==> config.mk <==
export PLATFORM = ihp-sg13g2
export DESIGN_NAME = rvfi_fetch_fifo
export DESIGN_NICKNAME = d
export VERILOG_FILES = /design/src/rtl/rvfi_formal_pkg.sv /design/src/rtl/rvfi_fetch_fifo.sv
export SDC_FILE = /design/constraint.sdc
export NUM_CORES = 1
export LEC_CHECK = 0
export BUFFER_PORTS_ARGS = -buffer_cell sg13g2_buf_2
export CORE_UTILIZATION = 59
export CTS_BUF_LIST = sg13g2_buf_16
export DETAILED_ROUTE_END_ITERATION = 16
export PLACE_DENSITY = 0.93
export SLEW_MARGIN = 20
export SYNTH_ARGS = -nofsm -noshare
export SYNTH_HDL_FRONTEND = slang
export SYNTH_SLANG_ARGS = --single-unit
==> constraint.sdc <==
create_clock -name clk -period 1.4 [get_ports clk]
set_input_delay 0.07 -clock clk [delete_from_list [all_inputs] [get_ports clk]]
set_output_delay 0.07 -clock clk [all_outputs]
set_load 0.05 [all_outputs]
==> src/rtl/rvfi_formal_pkg.sv <==
// Shared types and helpers for the formal fetch-bus models.
// Holds the queued fetch entry layout and the tracked-halfword selector.
package rvfi_formal_pkg;

    localparam int XLEN_MAX       = 64;
    localparam int HALFWORD_BYTES = 2;
    localparam int DELAY_W        = 4;

    typedef struct packed {
        logic [XLEN_MAX-1:0] addr;
        logic [31:0]         rdata;
        logic                fault;
        logic [DELAY_W-1:0]  delay;
    } fetch_entry_t;

    function automatic logic [15:0] hw_select(
        input logic [XLEN_MAX-1:0] addr,
        input logic [XLEN_MAX-1:0] tracked_addr,
        input logic [15:0]         tracked_data,
        input logic [15:0]         fill
    );
        return (addr == tracked_addr) ? tracked_data : fill;
    endfunction

endpackage

==> src/rtl/rvfi_fetch_fifo.sv <==
// In-order circular queue of fetch entries.
// Every occupied slot counts its delay down toward zero each cycle.
module rvfi_fetch_fifo
    import rvfi_formal_pkg::*;
#(
    parameter int DEPTH = 4,
    parameter int CW    = $clog2(DEPTH) + 1
) (
    input  logic         clk,
    input  logic         resetn,
    input  logic         push,
    input  fetch_entry_t push_entry,
    input  logic         pop,
    output logic [CW-1:0] count,
    output fetch_entry_t head
);

    localparam int PW = $clog2(DEPTH);

    fetch_entry_t    mem [DEPTH];
    logic [PW-1:0]   wr_ptr;
    logic [PW-1:0]   rd_ptr;
    logic [DEPTH-1:0] slot_valid;

    // Mark slots lying between the read pointer and read pointer + count.
    always_comb begin
        slot_valid = '0;
        for (int i = 0; i < DEPTH; i++) begin
            logic [PW-1:0] offset;
            offset        = PW'(i) - rd_ptr;
            slot_valid[i] = ({1'b0, offset} < count);
        end
    end

    assign head = mem[rd_ptr];

    // Queue storage, pointers, occupancy and per-slot delay countdown.
    always_ff @(posedge clk) begin
        if (!resetn) begin
            wr_ptr <= '0;
            rd_ptr <= '0;
            count  <= '0;
            for (int i = 0; i < DEPTH; i++) begin
                mem[i] <= '0;
            end
        end else begin
            for (int i = 0; i < DEPTH; i++) begin
                if (slot_valid[i] && (mem[i].delay != '0)) begin
                    mem[i].delay <= mem[i].delay - 1'b1;
                end
            end
            if (push) begin
                mem[wr_ptr] <= push_entry;
                wr_ptr      <= wr_ptr + 1'b1;
            end
            if (pop) begin
                rd_ptr <= rd_ptr + 1'b1;
            end
            case ({push, pop})
                2'b10:   count <= count + 1'b1;
                2'b01:   count <= count - 1'b1;
                default: count <= count;
            endcase
        end
    end

    a_no_push_full: assert property (
        @(posedge clk) disable iff (!resetn)
        !(push && (count == CW'(DEPTH)))
    );

endmodule

==> results.json, run 1 <==
{
  "antenna_found_initial": 0,
  "post-place-cells": 2611,
  "status": "finished clean",
  "post-cts-setup-buffer-count": 0,
  "grt_use_total_pct": 14.18,
  "use_metal3_pct": 18.31,
  "syn_area_um2": 35860,
  "fmax_mhz": 755.9,
  "die_area_um2": 79260,
  "synth_area_leaders": "dfrbpq_1 56%, mux4_1 11%, nand2_1 8.2%",
  "overflow": 0,
  "multi_input_area_um2": 12590,
  "htreeDepth": 3,
  "worstPathRequired_ns": 1.33,
  "yosys.area.top_type_share_pct": 56.42,
  "clock-root-buffer": "buf_16",
  "hp-class": "in -> reg",
  "cts.sinks": 413,
  "wl_per_cell_um": 31.78,
  "firstDrtPassIters": 5,
  "crit_type": "reg -> out",
  "fillers": 2053,
  "drt_wl_total_mm": 88.27,
  "tightest_slew_ns": 0.2896,
  "detail-route-antenna-nets": 0,
  "setup_tns_ns": 0,
  "syn_area_per_cell_um2": 18.85,
  "drv_cap": 0,
  "final_area_um2": 45910,
  "yosysTopAreaCell": "dfrbpq_1",
  "power_density_nw_per_um2": 663.9,
  "final_layout_size_suffix_gt1_share_pct": 12.89,
  "clkSlewWorstSetupHoldPaths_ns": 0.02,
  "grt_pass1_vias": 17350,
  "drv_fanout": 0,
  "seq_area_frac_synth_pct": 56.42,
  "cts_buffers": 61,
  "skew_ns": 0.009255,
  "vias_per_cell": 6.350,
  "place_area_um2": 41150,
  "num_vias": 17640,
  "drt-initial-drc-count": 1755,
  "netlist_instances": 1902,
  "clk_latency_ns": 0.28,
  "p_leak_nw": 1251,
  "n_tap_cell": 0,
  "final_cell_mix": "413 x tiehi, 412 x dfrbpq_1, 404 x nand2_1, 238 x buf_2, 210 x o21ai_1",
  "drc": 0,
  "regArea_um2": 20230,
  "cp-end-kind": "output pin",
  "vdd_drop_max_v": 0.02394,
  "hpwlAfterDp_mm": 59.61,
  "grt_util_metal4_pct": 1.958,
  "setup_viol": 0,
  "stdcell_count": 2778,
  "period_needed_ns": 1.323,
  "drv_slew": 0,
  "area_growth_pct": 28.01,
  "layout.nets": 2880,
  "rows": 64,
  "grt.metal2_usage_pct": 38.90,
  "synth_warnings": 1,
  "timing.final.hold_violations": 0,
  "die_y_um": 281.5,
  "rsz0062_at_grt": "true",
  "final_util_pct": 77.06,
  "relSlewSlack_pct": 88.45,
  "final_common_cell": "tiehi",
  "port_buffers": 208,
  "cts_tree": "built",
  "initial_core_util_pct": 60.20,
  "synth_cell_types": 31,
  "n_antenna_cell": 0,
  "gp_congestion": 0.5444,
  "clock_path_buffers": 3,
  "io_pins": 209,
  "synth-seq-cells": 413,
  "grt_busiest_layer": "Metal2",
  "core_area_um2": 59570,
  "crit_fanout": 8,
  "dieWidth_um": 281.5,
  "min_period_over_period_pct": 94.49,
  "grt_max_degree": 9,
  "p_total_mw": 30.48,
  "grt_pass1_wl_mm": 133.2,
  "critPathLaunchType": "flip-flop",
  "crit_arrival_ns": 1.25
}
==> layer usage <==
metal | wire (um) | vias to the layer above
Metal2 | 46670 | 8317
Metal5 | 60 | -
Metal4 | 9006 | 14
Metal1 | - | 8231
Metal3 | 32530 | 1077
==> repair_timing <==
| item | CTS | global route |
|---|---|---|
| endpoints found under the setup margin | 42 | 84 |
| gates cloned | 0 | 0 |
| pin swaps | 0 | 0 |
| hold buffers | 101 | 0 |
| resized for setup | 10 | 20 |
| endpoints found under the hold margin | 337 | 0 |
==> area by class of cell <==
type	instances	area share, %
clock inverter	1	0.02371
clock buffer	65	6.423
timing repair buffer	570	13.07
multi-input combinational	1110	27.43
inverter	206	2.443
sequential	413	44.08
tie	413	6.529
==> report_power, final <==
group          internal [mW]  total (mW)  switching (mW)
Sequential              16.6        16.8           0.224
Combinational           1.46        3.30            1.84
Clock                   6.75        10.3            3.58
==> through the flow <==
step                hold slack, ns  worst slack (ns)
finish                     0.03965           0.07709
global route               0.02199          -0.02130
CTS                       0.006761          -0.02871
detailed placement          0.2591           0.09079
global placement            0.2520            0.1008
floorplan                   0.1656            0.1905
==> sequential cells by signal, summed over array words and instances, names as in the netlist, named ones only <==
register,flops
wr_ptr,2
rd_ptr,2
mem,404
count,3
==> cell usage after synthesis <==
master	number
buf_16	3
mux4_1	101
buf_4	59
or2_2	2
buf_1	61
a221oi_1	4
tiehi	1
a21oi_2	3
mux2_1	8
a21o_1	1
nand2b_1	4
and2_1	4
nor2b_1	6
and3_1	1
nor4_1	3
inv_1	206
buf_2	47
or2_1	2
or3_1	1
xnor2_1	6
xor2_1	1
nor2b_2	3
a21oi_1	111
nand2_1	404
o21ai_1	210
buf_8	2
dfrbpq_1	413
nor2_1	21
nor3_1	8
nand3_1	106
a22oi_1	100
==> worst paths after layout <==
kind	slack, ns	from	to	cells past startpoint
setup / recovery	0.08	flip-flop	head[18]	4
hold / removal	0.04	push	wr_ptr[0]$_SDFFE_PN0P_	3
setup reg to reg	0.08	wr_ptr[0]$_SDFFE_PN0P_	mem[1][30]$_SDFFCE_PN0P_	7
hold reg to reg	0.30	mem[0][12]$_SDFFCE_PN0P_	mem[0][12]$_SDFFCE_PN0P_	2
==> worst max-delay path, cell delays in order, from the launching register on <==
cell and delay [ns]:
dfrbpq_2 0.21, buf_2 0.15, buf_4 0.20, mux4_1 0.27, buf_2 0.15
==> kinds of logic (layout without fill, tap and decap cells) <==
family	after synthesis	in the layout	synth area share, %
AO/OA/AOI/OAI	429	429	11.47
XOR/XNOR	7	7	0.2834
buffers and inverters	378	842	8.450
flip-flops	413	413	56.42
multiplexers	109	109	11.14
other	1	413	0.02024
AND/OR/NAND/NOR	565	565	12.22
No activity file was read; power rests on OpenSTA's default activity.
==> run 2, diff against run 1 <==
Settings changed: CORE_ASPECT_RATIO from default to 1.75, SLEW_MARGIN 20 to 30.
==> run 2 against run 1 <==
Highest routed layer unchanged. Sequential power is essentially flat. Clock-buffer cell count is the same. Critical path depth rose by 4. Power is 0.57% higher. Non-clock buffer count grew 8. Sequential cell count did not move.
==> results.json, run 2 (synthesis results as in run 1) <==
{
  "status": "finished clean",
  "detail-route-antenna-nets": 0,
  "drt-initial-drc-count": 2075,
  "clock-root-buffer": "buf_16",
  "htreeDepth": 3,
  "area_growth_pct": 28.58,
  "port_buffers": 208,
  "rows": 85,
  "dieWidth_um": 221.4,
  "crit_type": "in -> reg",
  "wl_metal2_mm": 49.78,
  "final_util_pct": 77.26,
  "gp_congestion": 0.5217,
  "wl_metal3_mm": 33.39,
  "n_tap_cell": 0,
  "slowest_stage": "dlygate4sd3_1",
  "post-cts-setup-buffer-count": 0,
  "initial_core_util_pct": 60.09,
  "critPathLaunch": "resetn",
  "final_common_cell": "tiehi",
  "vdd_drop_max_v": 0.01315,
  "clkSlewWorstSetupHoldPaths_ns": 0.03,
  "core_area_um2": 59680,
  "final_cell_mix": "413 x tiehi, 411 x dfrbpq_1, 404 x nand2_1, 253 x buf_2, 210 x o21ai_1",
  "cp-endpoint": "mem[0][80]$_SDFFCE_PN0P_",
  "largest_reg_flops": 404,
  "tightest_slew_ns": 0.3236,
  "cts_buffers": 61,
  "io_pins": 209,
  "grt_use_total_pct": 15.19,
  "setup_viol": 0,
  "critPathLaunchType": "input port",
  "vias_per_cell": 6.739,
  "worstPathRequired_ns": 1.53,
  "relSlewSlack_pct": 87.09,
  "antenna_found_initial": 0,
  "timing.final.hold_violations": 0,
  "firstDrtPassIters": 5,
  "drv_fanout": 0,
  "top_register": "mem",
  "clk_latency_ns": 0.29,
  "num_vias": 18780,
  "min_period_over_period_pct": 97.10,
  "skew_ns": 0.005907,
  "die_area_um2": 79940,
  "drc": 0,
  "drt_wl_total_mm": 95.97,
  "cp-end-kind": "flip-flop",
  "fmax_mhz": 735.6,
  "routed-wl-metal4_mm": 12.73,
  "drv_cap": 0,
  "cp.depth": 8,
  "holdWs_ns": 0.07168,
  "cpMostUsedCell": "buf_2",
  "post-place-cells": 2616,
  "reg2reg_to": "mem[3][5]$_SDFFCE_PN0P_",
  "holdCritStartpoint": "pop",
  "grt_pass1_wl_mm": 139.9,
  "reg_top3": "mem: 404 flops, count: 3 flops",
  "crit_arrival_ns": 1.49,
  "cts_tree": "built",
  "path_buf_inv": 6,
  "final_layout_size_suffix_gt1_share_pct": 13.60,
  "wl_per_cell_um": 34.45,
  "power_density_nw_per_um2": 664.7,
  "layout.nets": 2888,
  "drv_slew": 0,
  "die_y_um": 361.1,
  "grt_max_degree": 9,
  "crit_chain": "dlygate4sd3_1, buf_2, buf_2, buf_1, buf_2, buf_1, nand3_1, o21ai_1",
  "hpwlAfterDp_mm": 60.73,
  "stdcell_count": 2786,
  "n_antenna_cell": 0,
  "overflow": 0,
  "crit_family": "buffers and inverters",
  "cts.sinks": 413,
  "rrSetupSlack_ns": 0.08,
  "p_leak_nw": 1255,
  "period_needed_ns": 1.359,
  "setup_tns_ns": 0,
  "hp-class": "in -> reg",
  "p_total_mw": 30.65,
  "r2r_cells": 7,
  "grt_pass1_vias": 17840,
  "slowest_delay_ns": 0.35,
  "crit_fanout": 8,
  "rr_startpoint": "wr_ptr[0]$_SDFFE_PN0P_",
  "clock_path_buffers": 3
}
run 2: tightest hold or removal path: cells and delay by family:
kind	cells	cell delay (ns)
buffers and inverters	1	0.11
XOR/XNOR	1	0.10
AND/OR/NAND/NOR	1	0.04
run 2: worst min-delay path by stage:
stage,slack [ns],endpoint,cells after the start
final,0.07,count[0]$_SDFFE_PN0P_,3
after floorplan,0.17,mem[0][1]$_DFFE_PP_,2
after global placement,0.25,mem[2][57]$_SDFFCE_PN0P_,3
after CTS,0.02,count[0]$_SDFFE_PN0P_,3
after detailed placement,0.26,mem[2][71]$_SDFFCE_PN0P_,3
after global routing,0.03,count[0]$_SDFFE_PN0P_,3
run 2: timing repair:
action | in CTS | in global routing
hold buffers | 104 | 0
endpoints found under the setup margin | 56 | 51
gates resized for setup | 9 | 27
endpoints found under the hold margin | 364 | 0
run 2: area by class of cell:
cell class | instances | area [um^2]
clock inverters | 1 | 10.89
flip-flops and latches | 413 | 20240
repair buffers | 578 | 6200
fillers | 2020 | 13570
tie cells | 413 | 2997
multi-input cells | 1110 | 12600
inverters | 206 | 1121
clock buffers | 65 | 2948
run 2: metal layers:
layer | track usage, % | part of all wire, %
Metal5 | 0 | 0.072
Metal4 | 2.438 | 13
Metal3 | 18.58 | 35
Metal2 | 42.14 | 52
run 2: through the flow:
stage / cell area, um^2 / setup WS [ns]
6_report: 46110 / 0.04059
5_1_grt: 46110 / -0.02032
3_3_place_gp: 41300 / 0.1731
2_1_floorplan: 38850 / 0.1905
4_1_cts: 45980 / 0.008173
3_5_place_dp: 41300 / 0.1357
run 2: where the power goes:
part / internal, mW / total, mW / switching, mW
clock network: 6.75 / 10.4 / 3.63
registers: 16.6 / 16.9 / 0.244
logic: 1.49 / 3.41 / 1.92
==> run 3, diff against run 2 <==
Settings changed: SETUP_SLACK_MARGIN from default to 0.05.
==> run 3 against run 2 <==
Power increased by 0.12%. Combinational power is 2% higher. Critical path depth rose by 1. Final cell count rose by 0.11%. Core utilization grew 0.38 points. Clock power is essentially flat. Clock-buffer cell count is the same. Sequential share of layout area fell by 0.22 points. Register-to-register slack gained 0.04 ns. Sequential cell count unchanged. Critical endpoint is now mem[2][26]$_SDFFCE_PN0P_. Highest routed layer unchanged.
==> results.json, run 3 (synthesis results as in run 1) <==
{
  "slowest_delay_ns": 0.35,
  "path_buf_inv": 5,
  "cts_buffers": 61,
  "overflow": 0,
  "skew_ns": 0.007365,
  "critPathLaunchType": "input port",
  "die_area_um2": 79940,
  "initial_core_util_pct": 60.09,
  "crit_chain": "dlygate4sd3_1, buf_2, nor2b_2, and3_1, buf_8, buf_1, buf_2, nand2_1, o21ai_1",
  "vias_per_cell": 6.816,
  "grt_pass1_vias": 17980,
  "period_needed_ns": 1.353,
  "clkSlewWorstSetupHoldPaths_ns": 0.03,
  "clock_path_buffers": 3,
  "drv_slew": 0,
  "vdd_drop_max_v": 0.01443,
  "die_y_um": 361.1,
  "worst_slack_ns": 0.04655,
  "hpwlAfterDp_mm": 60.73,
  "grt_max_degree": 9,
  "drv_cap": 0,
  "pre_cts_slack_ns": 0.1357,
  "setup_viol": 0,
  "clock-root-buffer": "buf_16",
  "final_layout_size_suffix_gt1_share_pct": 13.95,
  "rr_startpoint": "wr_ptr[0]$_SDFFE_PN0P_",
  "detail-route-antenna-nets": 0,
  "n_tap_cell": 0,
  "setup_tns_ns": 0,
  "drt_wl_total_mm": 97.18,
  "final_util_pct": 77.64,
  "core_area_um2": 59680,
  "cpMostUsedCell": "buf_2",
  "htreeDepth": 3,
  "final_common_cell": "tiehi",
  "final_cell_mix": "413 x tiehi, 411 x dfrbpq_1, 403 x nand2_1, 235 x buf_2, 210 x o21ai_1",
  "power_density_nw_per_um2": 662.2,
  "crit_type": "in -> reg",
  "status": "finished clean",
  "holdCritStartpoint": "pop",
  "num_vias": 19010,
  "drt-initial-drc-count": 2075,
  "crit_family": "buffers and inverters",
  "port_buffers": 208,
  "antenna_found_initial": 0,
  "worstPathRequired_ns": 1.54,
  "rsz0062_at_grt": "true",
  "p_leak_nw": 1251,
  "grt_use_total_pct": 15.45,
  "fmax_mhz": 738.9,
  "min_period_over_period_pct": 96.68,
  "slowest_stage": "dlygate4sd3_1",
  "grt_pass1_wl_mm": 141.9,
  "gp_congestion": 0.5217,
  "n_antenna_cell": 0,
  "reg_top3": "mem: 404 flops, count: 3 flops",
  "cp-end-kind": "flip-flop",
  "critPathLaunch": "resetn",
  "top_register": "mem",
  "crit_fanout": 8,
  "timing.final.hold_violations": 0,
  "io_pins": 209,
  "cts_tree": "built",
  "largest_reg_flops": 404,
  "layout.nets": 2891,
  "cts.sinks": 413,
  "drc": 0,
  "crit_arrival_ns": 1.49,
  "drv_fanout": 0,
  "firstDrtPassIters": 5,
  "relSlewSlack_pct": 87.83,
  "clk_latency_ns": 0.29,
  "wl_per_cell_um": 34.84,
  "dieWidth_um": 221.4,
  "p_total_mw": 30.69,
  "hp-class": "in -> reg",
  "tightest_slew_ns": 0.3050,
  "area_growth_pct": 29.22,
  "rows": 85
}
==> run 3: metal layers <==
| metal | share of wire, % | global-route usage (%) | vias up | routed length (um) |
|---|---|---|---|---|
| Metal1 | - | - | 8252 | - |
| Metal2 | 51 | 42.73 | 9051 | 49240 |
| Metal3 | 35 | 18.93 | 1699 | 33920 |
| Metal4 | 14 | 2.561 | 9 | 13980 |
| Metal5 | 0.046 | 0 | - | 45 |
==> run 3: repair_timing <==
item                                   CTS  global route
endpoints found under the hold margin  364             0
gates resized for setup                 23            52
hold buffers                           104             0
setup endpoints to repair               88           174
pin swaps                                0             2
setup buffers                            0             3
==> run 3: tightest hold or removal path, cell delays in order <==
cell	delay, ns
buf_2	0.10
xnor2_1	0.10
nor2_1	0.04
==> run 3: area by class of cell <==
class / count / area, um^2
Timing Repair Buffer: 581 / 6425
Sequential cell: 413 / 20240
Clock buffer: 65 / 2948
Tie cell: 413 / 2997
Clock inverter: 1 / 10.89
Inverter: 206 / 1121
Fill cell: 1985 / 13340
Multi-Input combinational cell: 1110 / 12600
==> run 3: final timing paths <==
path	cells past startpoint	end	slack, ns
setup reg to reg	7	mem[2][26]$_SDFFCE_PN0P_	0.12
hold reg to reg	2	mem[1][40]$_SDFFCE_PN0P_	0.30
hold / removal	3	count[0]$_SDFFE_PN0P_	0.06
setup / recovery	9	mem[2][26]$_SDFFCE_PN0P_	0.05
==> run 3: per-stage QoR <==
| step | instance area (um^2) | std cells | hold WS [ns] |
|---|---|---|---|
| 2_1_floorplan | 38850 | 2314 | 0.1656 |
| 3_3_place_gp | 41300 | 2616 | 0.2517 |
| 3_5_place_dp | 41300 | 2616 | 0.2568 |
| 4_1_cts | 46060 | 2786 | 0.02044 |
| 5_1_grt | 46340 | 2789 | 0.02851 |
| 6_report | 46340 | 2789 | 0.06469 |
==> run 3: power breakdown <==
part	total [mW]	switching, mW	internal [mW]
sequential	16.9	0.244	16.6
clock	10.4	3.60	6.75
combinational	3.48	1.94	1.53
